===== config.mk =====
export PLATFORM = ihp-sg13g2
export DESIGN_NAME = branch_hazard_ctrl
export DESIGN_NICKNAME = d
export VERILOG_FILES = /design/src/rtl/branch_hazard_ctrl.sv
export SDC_FILE = /design/constraint.sdc
export NUM_CORES = 1
export LEC_CHECK = 0
export ABC_CLOCK_PERIOD_IN_PS = 2500
export BUFFER_PORTS_ARGS = -buffer_cell sg13g2_buf_1
export CORE_MARGIN = 17
export CORE_UTILIZATION = 25
export CTS_CLUSTER_DIAMETER = 200
export CTS_CLUSTER_SIZE = 7
export DETAILED_ROUTE_END_ITERATION = 8
export HOLD_SLACK_MARGIN = 0.05
export SLEW_MARGIN = 15
export SYNTH_ARGS = -nofsm -noshare
export SYNTH_HDL_FRONTEND = slang
export SYNTH_SLANG_ARGS = --single-unit

===== constraint.sdc =====
create_clock -name clk -period 2.5 [get_ports clk]
set_clock_uncertainty 0.2 [all_clocks]
set_input_delay 0.25 -clock clk [delete_from_list [all_inputs] [get_ports clk]]
set_output_delay 0.25 -clock clk [all_outputs]
set_load 0.03 [all_outputs]

===== src/rtl/branch_hazard_ctrl.sv =====
// branch_hazard_ctrl: ID-stage sequencer for conditional branches (bgez/beq/bne/blez/bgtz).
// Detects operands still in flight, stalls the front end 0/1/2 cycles, picks comparator forwarding
// sources, and turns branch_taken into PC-redirect + IF/ID flush in the resolving cycle.
// Ports: clk/reset (async, active-high); id_* = branch in ID; ex_*/mem_*/wb_* = producer stages;
//        branch_taken = comparator result; fwd_a_sel/fwd_b_sel, stall, pc_branch_sel, flush_ifid,
//        branch_count/taken_count (live only when BRANCH_STATS_EN is defined, otherwise constant 0).
// Latency: all control outputs combinational from state + inputs; only the FSM (and counters) are flops.
module branch_hazard_ctrl (
   input  logic        clk,
   input  logic        reset,
   input  logic [5:0]  id_opcode,
   input  logic [4:0]  id_rs,
   input  logic [4:0]  id_rt,
   input  logic        ex_regwrite,
   input  logic        ex_memread,
   input  logic [4:0]  ex_rd,
   input  logic        mem_regwrite,
   input  logic        mem_memread,
   input  logic [4:0]  mem_rd,
   input  logic        wb_regwrite,
   input  logic [4:0]  wb_rd,
   input  logic        branch_taken,
   output logic [1:0]  fwd_a_sel,
   output logic [1:0]  fwd_b_sel,
   output logic        stall,
   output logic        pc_branch_sel,
   output logic        flush_ifid,
   output logic [31:0] branch_count,
   output logic [31:0] taken_count
);

   localparam logic [1:0] IDLE    = 2'd0;
   localparam logic [1:0] STALL   = 2'd1;
   localparam logic [1:0] RESOLVE = 2'd2;

   logic [1:0] state_q, state_d;
   logic       is_branch, uses_rt;
   logic       ex_match, mem_match;
   logic [1:0] need;
   logic       stall_c, resolve_c;

   // Forward source for one comparator operand; MEM ALU result wins over WB data.
   function automatic logic [1:0] fwd_src(input logic [4:0] r,
                                          input logic       m_wr,
                                          input logic       m_rd_mem,
                                          input logic [4:0] m_rd,
                                          input logic       w_wr,
                                          input logic [4:0] w_rd);
      logic [1:0] sel;
      sel = 2'd0;
      if (r != 5'd0) begin
         if (m_wr && !m_rd_mem && (m_rd == r)) sel = 2'd1;
         else if (w_wr && (w_rd == r))         sel = 2'd2;
      end
      return sel;
   endfunction

   always_comb begin
      is_branch = 1'b0;
      uses_rt   = 1'b0;
      case (id_opcode)
         6'h01, 6'h06, 6'h07: is_branch = 1'b1;
         6'h04, 6'h05: begin
            is_branch = 1'b1;
            uses_rt   = 1'b1;
         end
         default: ;
      endcase
   end

   assign ex_match  = ex_regwrite && (ex_rd != 5'd0) &&
                      ((ex_rd == id_rs) || (uses_rt && (ex_rd == id_rt)));
   assign mem_match = mem_regwrite && (mem_rd != 5'd0) &&
                      ((mem_rd == id_rs) || (uses_rt && (mem_rd == id_rt)));

   // A load in EX needs two bubbles; an ALU op in EX or a load in MEM needs one.
   always_comb begin
      need = 2'd0;
      if (ex_match && ex_memread)                    need = 2'd2;
      else if (ex_match || (mem_match && mem_memread)) need = 2'd1;
   end

   always_comb begin
      state_d   = state_q;
      stall_c   = 1'b0;
      resolve_c = 1'b0;
      case (state_q)
         IDLE: begin
            if (is_branch) begin
               if (need == 2'd0) begin
                  resolve_c = 1'b1;
               end else begin
                  stall_c = 1'b1;
                  state_d = (need == 2'd2) ? STALL : RESOLVE;
               end
            end
         end
         STALL: begin
            stall_c = 1'b1;
            state_d = RESOLVE;
         end
         RESOLVE: begin
            // Operands are known to be forwardable now; hazards are not re-checked.
            resolve_c = 1'b1;
            state_d   = IDLE;
         end
         default: state_d = IDLE;
      endcase
   end

   always_ff @(posedge clk or posedge reset) begin
      if (reset) state_q <= IDLE;
      else       state_q <= state_d;
   end

   // Reset gates every output so stall drops the moment reset rises.
   assign stall         = !reset && stall_c;
   assign pc_branch_sel = !reset && resolve_c && branch_taken;
   assign flush_ifid    = !reset && resolve_c && branch_taken;

   assign fwd_a_sel = (reset || !is_branch) ? 2'd0 :
                      fwd_src(id_rs, mem_regwrite, mem_memread, mem_rd, wb_regwrite, wb_rd);
   assign fwd_b_sel = (reset || !is_branch || !uses_rt) ? 2'd0 :
                      fwd_src(id_rt, mem_regwrite, mem_memread, mem_rd, wb_regwrite, wb_rd);

`ifdef BRANCH_STATS_EN
   logic [31:0] branch_count_q, branch_count_d;
   logic [31:0] taken_count_q, taken_count_d;

   always_comb begin
      branch_count_d = branch_count_q;
      taken_count_d  = taken_count_q;
      if (resolve_c) begin
         branch_count_d = branch_count_q + 32'd1;
         if (branch_taken) taken_count_d = taken_count_q + 32'd1;
      end
   end

   always_ff @(posedge clk or posedge reset) begin
      if (reset) begin
         branch_count_q <= 32'd0;
         taken_count_q  <= 32'd0;
      end else begin
         branch_count_q <= branch_count_d;
         taken_count_q  <= taken_count_d;
      end
   end

   assign branch_count = branch_count_q;
   assign taken_count  = taken_count_q;
`else
   assign branch_count = 32'd0;
   assign taken_count  = 32'd0;
`endif

endmodule


==> metrics, run 1 <==
DRT Pass-1 Iters 4; GPL Wtd Cong 0.550; hold path depth 3; Final Critical Period 1.70 ns; Mapped Cells 155; critical path class input pin to output pin; initial core utilization 26.3%; final setup margin 0.796 ns; synth top area cells buf_1 30%, xor2_1 18%, xnor2_1 10%; r2r setup slk 1.68 ns; Setup-failing EPs final 0; yosys warns 1; Worst Reg-to-Reg Cells 3; CTS tree built; std cell rows 20; vias in the first global route 959; fraction of layout cells with a size suffix above 1 2.99%; Via density 4.06; Worst-Margin Slew 0.172 ns; via count 817; final WL 4650 microns; PnR Total Power 0.000222 W; Die Area 0.0127 sq mm; grt total ovfl 0; max-fanout violation count 0; drt drc 0; Final Core Density 32.3%; most frequent cells in the layout 64 x tielo, 45 x buf_1, 19 x xor2_1, 11 x xnor2_1; setup_tns 0 ns; CTS Root Buffer Type buf_4; worst-path cell chain buf_1 > xnor2_1 > nand3_1 > or4_1 > a21oi_2 > a21oi_2 > o21ai_1 > buf_1; die height 113 microns; CP max stage delay 0.21 ns; post-synth top area cell buf_1; Yosys top cell area share 30.3%; number of flip-flops under the largest register name 2; worst slack at placement 0.794 ns; outcome completed; 1st-iter DRT viols 24; Max Cap Viol 0; leakage power 248 nW; Final ANT Viol Nets 0; nature of the critical path endpoint output pin; Port Buffers 45; FF+latch count, synth 2; first-pass GRT wire length 6880 microns; die width 113 microns; # diodes 0; nature of the critical path startpoint input pin; Syn Area/Cell 10.0 sq um; crit-path max FO 4; gr usage total 4.86%; pin count of the biggest net entering global routing 5; f_max 587 MHz; Worst VDD drop 953 uV; num ports 110; Hold Vio Cnt, Final 0; Slew headroom 93.1%; worst hold path type input pin to flop; register bank with the most flops state_q; slowest cell on the critical path or4_1; TritonCTS buffer count 3; core area 0.00591 sq mm; Post-CTS Setup Inserts 0; Largest regs state_q x2; DP Wirelength 4250 microns; RSZ-0062 raised after global routing no; Seq/Total Area, Yosys 6.30%; H-tree levels 1; worst-case clock buffer depth 2; # hold bufs at CTS 0; max-slew violation count 0; area grow syn2layout 22.9%; post-CTS resize count 0; Netlist cell types 23; # Taps 0; wire length per cell 23.1 microns; period utilisation layout 68.2%; Clock transition at path regs 0.02 ns; Nets 242; initial antenna violation count 0; Netlist Area Pre-Place 0.00155 sq mm; most common cell after layout, fill and taps aside tielo; Clock Latency Late Sink 0.15 ns; power per cell area 116 mW/mm^2; clk sinks 2; Worst Path Arrival 1.25 ns; Crit path required time 2.05 ns
[layout make-up]
class / count / area [sq um]
Sequential cell: 2 / 98.0
Inverter: 5 / 27.2
Tie cell: 64 / 464
Clock buffer: 3 / 43.5
Fill cell: 440 / 4000
Multi-Input combinational cell: 82 / 951
Timing Repair Buffer: 45 / 327
[report_power, final]
part | internal [W] | switching [W] | total (W)
registers | 0.0000435 | 0.0000000298 | 0.0000435
clock network | 0.0000434 | 0.0000119 | 0.0000554
logic | 0.0000303 | 0.0000927 | 0.000123
[per-stage QoR]
| step | hold slack (ns) | cell area [sq um] | cells |
|---|---|---|---|
| finish | 0.0676 | 1910 | 201 |
| global route | 0.0807 | 1910 | 201 |
| CTS | 0.0695 | 1910 | 201 |
| detailed placement | 0.125 | 1870 | 198 |
| global placement | 0.130 | 1870 | 198 |
| floorplan | 0.0954 | 2010 | 218 |
[final timing paths]
| kind | start | end |
|---|---|---|
| setup / recovery | id_rt[1] | stall |
| hold / removal | ex_memread | state_q[0]$_DFFE_PP0P_ |
| setup reg to reg | state_q[1]$_DFFE_PP0P_ | state_q[1]$_DFFE_PP0P_ |
| hold reg to reg | state_q[0]$_DFFE_PP0P_ | state_q[1]$_DFFE_PP0P_ |
| max in group asynchronous | reset | state_q[0]$_DFFE_PP0P_ |
| min in group asynchronous | reset | state_q[1]$_DFFE_PP0P_ |
[logic make-up after synthesis]
kind of cell	after synthesis	share of synthesized area [%]
and+or+nand+nor	41	25.6
AOI/OAI and AO/OA	11	7.58
xor gates and xnor gates	30	28.0
buffers and inverters	70	32.1
other	1	0.467
DFF	2	6.30
[synthesized netlist by cell type]
master    instances
nor2b_1           4
buf_1            65
o21ai_1           6
a21o_1            2
or2_1             1
nand3b_1          1
tielo             1
inv_1             5
a21oi_2           2
or4_1             3
a21oi_1           1
nor4_1            4
xor2_1           19
nand2b_1          5
nand3_1           7
dfrbpq_1          2
nor3_2            1
nand4_1           1
and2_1            1
xnor2_1          11
nor3_1            7
nor2_1            4
nand2_1           2
[critical path: cells and delay by family]
kind,cells,cell delay (ns)
AND/OR/NAND/NOR,2,0.30
AO/OA/AOI/OAI,3,0.28
buffers and inverters,2,0.30
XOR/XNOR,1,0.12
[metal layers]
| metal | GRT usage, % | routed length, microns | up-vias |
|---|---|---|---|
| Metal5 | 0 | 0 | - |
| Metal4 | 0 | 30 | 0 |
| Metal3 | 7.54 | 1930 | 7 |
| Metal2 | 12.5 | 2700 | 341 |
| Metal1 | - | - | 469 |
Note: power is estimated with default switching activity, not from simulation.
==> inputs of run 2 (changes only) <==
ABC_AREA = 1   (was default)
ABC_CLOCK_PERIOD_IN_PS = 1700   (was 2500)
clock period = 1.7 ns   (was 2.5 ns; I/O delays follow)
==> metrics, run 2 <==
synthesized-area fraction occupied by xor and xnor cells 25.5%; CTS tree built; Final ANT Viol Nets 0; vias in the first global route 918; worst-case clock buffer depth 2; crit-path max FO 4; Worst Path Arrival 1.14 ns; Netlist cell types 24; Post-CTS Setup Inserts 0; post-CTS resize count 0; synth cell count leaders 65 x buf_1, 18 x xnor2_1, 12 x nand2_1; final WL 4850 microns; Placed Cells 212; die height 115 microns; via count 864; core area 0.00640 sq mm; nature of the critical path startpoint input pin; Die Area 0.0133 sq mm; die width 115 microns; Port Buffers 45; register bank with the most flops state_q; first-pass GRT wire length 7120 microns; drt drc 0; Yosys top cell area share 28.5%; PnR Total Power 0.000339 W; Hold Vio Cnt, Final 0; most common cell after layout, fill and taps aside tielo; count leader, synth buf_1; worst slack at placement 0.187 ns; nature of the critical path endpoint output pin; GPL Wtd Cong 0.565; setup_tns 0 ns; Slew headroom 92.3%; FF+latch count, synth 2; # Taps 0; grt total ovfl 0; leakage power 275 nW; Compound-Gate Fraction of Synth Area 1.65%; multiplexer share of the synthesized area 0%; Crit path required time 1.33 ns; power per cell area 169 mW/mm^2; Max Cap Viol 0; # diodes 0; pin count of the biggest net entering global routing 6; outcome completed; clk sinks 2; r2r setup slk 0.86 ns; num ports 110; DP Wirelength 4490 microns; Hold Path End state_q[0]$_DFFE_PP0P_; RSZ-0062 raised after global routing no; post-synth top area cell buf_1; simple-gate share of the synthesized area 34.6%; H-tree levels 1; max-fanout violation count 0; Mapped Cells 169; Setup-failing EPs final 0; Via density 4.02; TritonCTS buffer count 3; Layout Cells excl Fill 215; std cell rows 21; Worst Reg-to-Reg Cells 4; max-slew violation count 0; initial antenna violation count 0; initial core utilization 25.8%; Clock Latency Late Sink 0.15 ns; CTS Root Buffer Type buf_4; f_max 662 MHz; largest family of logic cells by synthesized area simple AND/OR/NAND/NOR gates; Final Core Density 31.4%; wire length per cell 22.6 microns; Worst-Margin Slew 0.192 ns; hold path depth 4; most frequent cells in the layout 64 x tielo, 45 x buf_1, 18 x xnor2_1, 12 x nand2_1, 11 x xor2_1; HP Start ex_memread; number of flip-flops under the largest register name 2; fraction of layout cells with a size suffix above 1 8.84%; Final Critical Period 1.51 ns; Netlist Area Pre-Place 0.00165 sq mm; Worst VDD drop 666 uV; Largest regs state_q x2; gr usage total 4.81%; critical path class input pin to output pin; worst hold path type input pin to flop; worst r2r src state_q[0]$_DFFE_PP0P_; area grow syn2layout 21.5%; Seq/Total Area, Yosys 5.93%; synth top area cells buf_1 29%, xnor2_1 16%, xor2_1 9.7%; Clock transition at path regs 0.02 ns; yosys warns 1; FF-to-FF End state_q[0]$_DFFE_PP0P_; final setup margin 0.189 ns; Syn Area/Cell 9.78 sq um; 1st-iter DRT viols 44; # hold bufs at CTS 0; DRT Pass-1 Iters 4; period utilisation layout 88.9%; main flop type after synthesis dfrbpq_1; fillcell total 464; Nets 256
==> run 2: changes by cell type in the layout (fill, tap and decap cells not counted), moves of 4 or more <==
cell | previous run | this run
nand2_1 | 2 | 12
xnor2_1 | 11 | 18
o21ai_1 | 6 | 0
xor2_1 | 19 | 11
nand2_2 | 0 | 7
inv_1 | 5 | 9
nor2b_2 | 0 | 5
==> run 2: kinds of logic after synthesis <==
kind of cell              count (synthesis)
buffers and inverters                    75
and+or+nand+nor                          59
xor gates and xnor gates                 29
AOI/OAI and AO/OA                         3
DFF                                       2
other                                     1
==> run 2: area by class of cell <==
| class | instances | area [sq um] | area share, % |
|---|---|---|---|
| timing repair buffer | 45 | 327 | 16.3 |
| inverter | 10 | 56.2 | 2.80 |
| sequential | 2 | 98.0 | 4.88 |
| clock buffer | 3 | 43.5 | 2.17 |
| multi-input combinational | 91 | 1020 | 50.8 |
| tie | 64 | 464 | 23.1 |
==> run 2: through the flow <==
stage | hold slack (ns) | instance area (sq um)
floorplan | 0.111 | 2110
global placement | 0.126 | 1970
detailed placement | 0.132 | 1970
CTS | 0.0716 | 2010
global route | 0.0945 | 2010
finish | 0.0682 | 2010
==> run 2: worst max path at each step <==
| stage | from | end | slack [ns] | depth (start not counted) |
|---|---|---|---|---|
| 4_1_cts | id_rt[1] | stall | 0.18 | 13 |
| 3_5_place_dp | id_rt[1] | stall | 0.19 | 13 |
| 6_report | id_rt[1] | stall | 0.19 | 13 |
| 3_3_place_gp | id_rt[1] | stall | 0.20 | 13 |
| 5_1_grt | id_rs[1] | stall | 0.05 | 13 |
| 2_1_floorplan | ex_rd[1] | pc_branch_sel | 0.30 | 7 |
==> run 2: critical path, stage by stage <==
cell and delay, ns:
buf_1 0.13, xnor2_1 0.12, nand2_1 0.08, nor2b_2 0.06, nand3_1 0.07, nand2_1 0.05
nand2_2 0.06, nand2_2 0.04, nand2_2 0.04, nand2_2 0.03, nand2_2 0.07, nor2b_2 0.05
buf_1 0.15
==> run 2: power by group <==
group	internal [W]	switching (W)	total [W]
Combinational	0.0000490	0.000141	0.000190
Clock	0.0000638	0.0000202	0.0000843
Sequential	0.0000639	0.00000000821	0.0000639
==> run 2: metal layers <==
metal	wire length, microns	vias to the layer above	track usage (%)
Metal3	1820	14	6.42
Metal5	0	-	0
Metal4	35	0	0
Metal1	-	492	-
Metal2	3000	358	13.8
==> inputs of run 3 (changes only) <==
CORE_MARGIN = 22   (was 17)
CTS_BUF_LIST = sg13g2_buf_8   (was default)
==> metrics, run 3 (synthesis results as in run 2) <==
# hold bufs at CTS 0; H-tree levels 1; # diodes 0; f_max 664 MHz; Nets 257; setup_tns 0 ns; nature of the critical path startpoint input pin; gr usage total 4.50%; Final ANT Viol Nets 0; Clock transition at path regs 0.02 ns; Crit path required time 1.33 ns; Slew headroom 92.6%; Layout Cells excl Fill 216; logic gate share of total power 46.6%; Int Pwr 0.000242 W; WP buf/inv 2; CP delay by family, top simple AND/OR/NAND/NOR gates; switching portion of total power 40.7%; vias in the first global route 953; final WL 5240 microns; number of flip-flops under the largest register name 2; Critical Path Start id_rs[4]; Post-CTS Setup Inserts 0; worst-case clock buffer depth 2; CP max stage delay 0.16 ns; slowest cell on the critical path buf_1; Largest regs state_q x2; HP Start ex_memread; most common cell after layout, fill and taps aside tielo; die width 125 microns; num ports 110; drt drc 0; PnR Total Power 0.000409 W; hold path depth 4; 1st-iter DRT viols 34; Worst Reg-to-Reg Cells 4; crit-path max FO 4; std cell rows 21; area grow syn2layout 23.6%; register bank with the most flops state_q; wire length per cell 24.3 microns; CTS Root Buffer Type buf_8; Port Buffers 45; sequential power share 15.7%; worst r2r src state_q[0]$_DFFE_PP0P_; nature of the critical path endpoint output pin; Worst VDD drop 1040 uV; r2r setup slk 0.86 ns; Die Area 0.0157 sq mm; Hold Vio Cnt, Final 0; Hold Path End state_q[0]$_DFFE_PP0P_; Setup-failing EPs final 0; pin count of the biggest net entering global routing 6; critical path class input pin to output pin; FF-to-FF End state_q[0]$_DFFE_PP0P_; core area 0.00644 sq mm; initial core utilization 25.7%; GPL Wtd Cong 0.585; Worst Path Arrival 1.14 ns; DRT Pass-1 Iters 3; first-pass GRT wire length 7310 microns; most frequent cells in the layout 64 x tielo, 46 x buf_1, 18 x xnor2_1, 12 x nand2_1, 11 x xor2_1; CTS tree built; Max Cap Viol 0; outcome completed; fraction of layout cells with a size suffix above 1 8.80%; Via density 3.90; # Taps 0; leakage power 277 nW; sw power 0.000166 W; Worst-Margin Slew 0.186 ns; Final Critical Period 1.51 ns; max-fanout violation count 0; Clock power frac 37.7%; DP Wirelength 4920 microns; post-CTS resize count 0; Clock Latency Late Sink 0.11 ns; via count 843; final instance area 0.00204 sq mm; period utilisation layout 88.6%; worst hold path type input pin to flop; grt total ovfl 0; initial antenna violation count 0; max-slew violation count 0; critical path's most frequent cell nand2_2; worst-path cell chain buf_1 > xnor2_1 > nand2_1 > nor2_1 > nand2_1 > nand2_1 > nand2_2 > nand2_2 > nand2_2 > nand2_2 > nand2_2 > nor2b_2 > buf_1; die height 125 microns; TritonCTS buffer count 3; RSZ-0062 raised after global routing no; power per cell area 200 mW/mm^2; Placed Cells 213; Post-DP Area 0.00197 sq mm; clk sinks 2
-- run 3: cell types whose count changed in the layout (fill, tap and decap cells not counted), sizes merged --
cell	delta
buf	+1
-- run 3: worst max-delay path by stage --
stage,to,cells after the start
2_1_floorplan,pc_branch_sel,7
3_3_place_gp,stall,13
3_5_place_dp,stall,13
4_1_cts,stall,13
5_1_grt,stall,12
6_report,stall,13
-- run 3: through the flow --
stage          setup WS [ns]  hold WS (ns)  utilization, %
6_report               0.195         0.107            31.7
5_1_grt               0.0992         0.123            31.7
3_5_place_dp           0.192         0.131            30.6
3_3_place_gp           0.198         0.123            30.6
2_1_floorplan          0.296         0.111               -
4_1_cts                0.193         0.109            31.7
-- run 3: cell type report --
| class | instances | area, sq um |
|---|---|---|
| repair buffers | 46 | 334 |
| fillers | 460 | 4400 |
| flip-flops and latches | 2 | 98.0 |
| inverters | 10 | 56.2 |
| multi-input cells | 91 | 1020 |
| clock buffers | 3 | 70.8 |
| tie cells | 64 | 464 |
-- run 3: routing by layer --
layer	vias to the layer above	part of all wire (%)	wire length (microns)	global-route usage (%)
Metal2	342	62	3270	13.1
Metal1	495	-	-	-
Metal4	0	0.82	43	0.152
Metal3	6	37	1930	5.73
Metal5	-	0	0	0
-- run 3: power by group through the flow --
| stage | clock network [W] | logic, W | registers [W] |
|---|---|---|---|
| global route | 0.000159 | 0.000208 | 0.0000640 |
| finish | 0.000154 | 0.000190 | 0.0000640 |
| detailed placement | 0 | 0.000181 | 0.0000643 |
| CTS | 0.000156 | 0.000182 | 0.0000640 |
| floorplan | 0 | 0.000166 | 0.0000644 |
| global placement | 0 | 0.000181 | 0.0000643 |
-- run 3: tightest hold or removal path, delay by kind of cell --
kind | cells | cell delay, ns
buffers and inverters | 2 | 0.08
AND/OR/NAND/NOR | 2 | 0.13
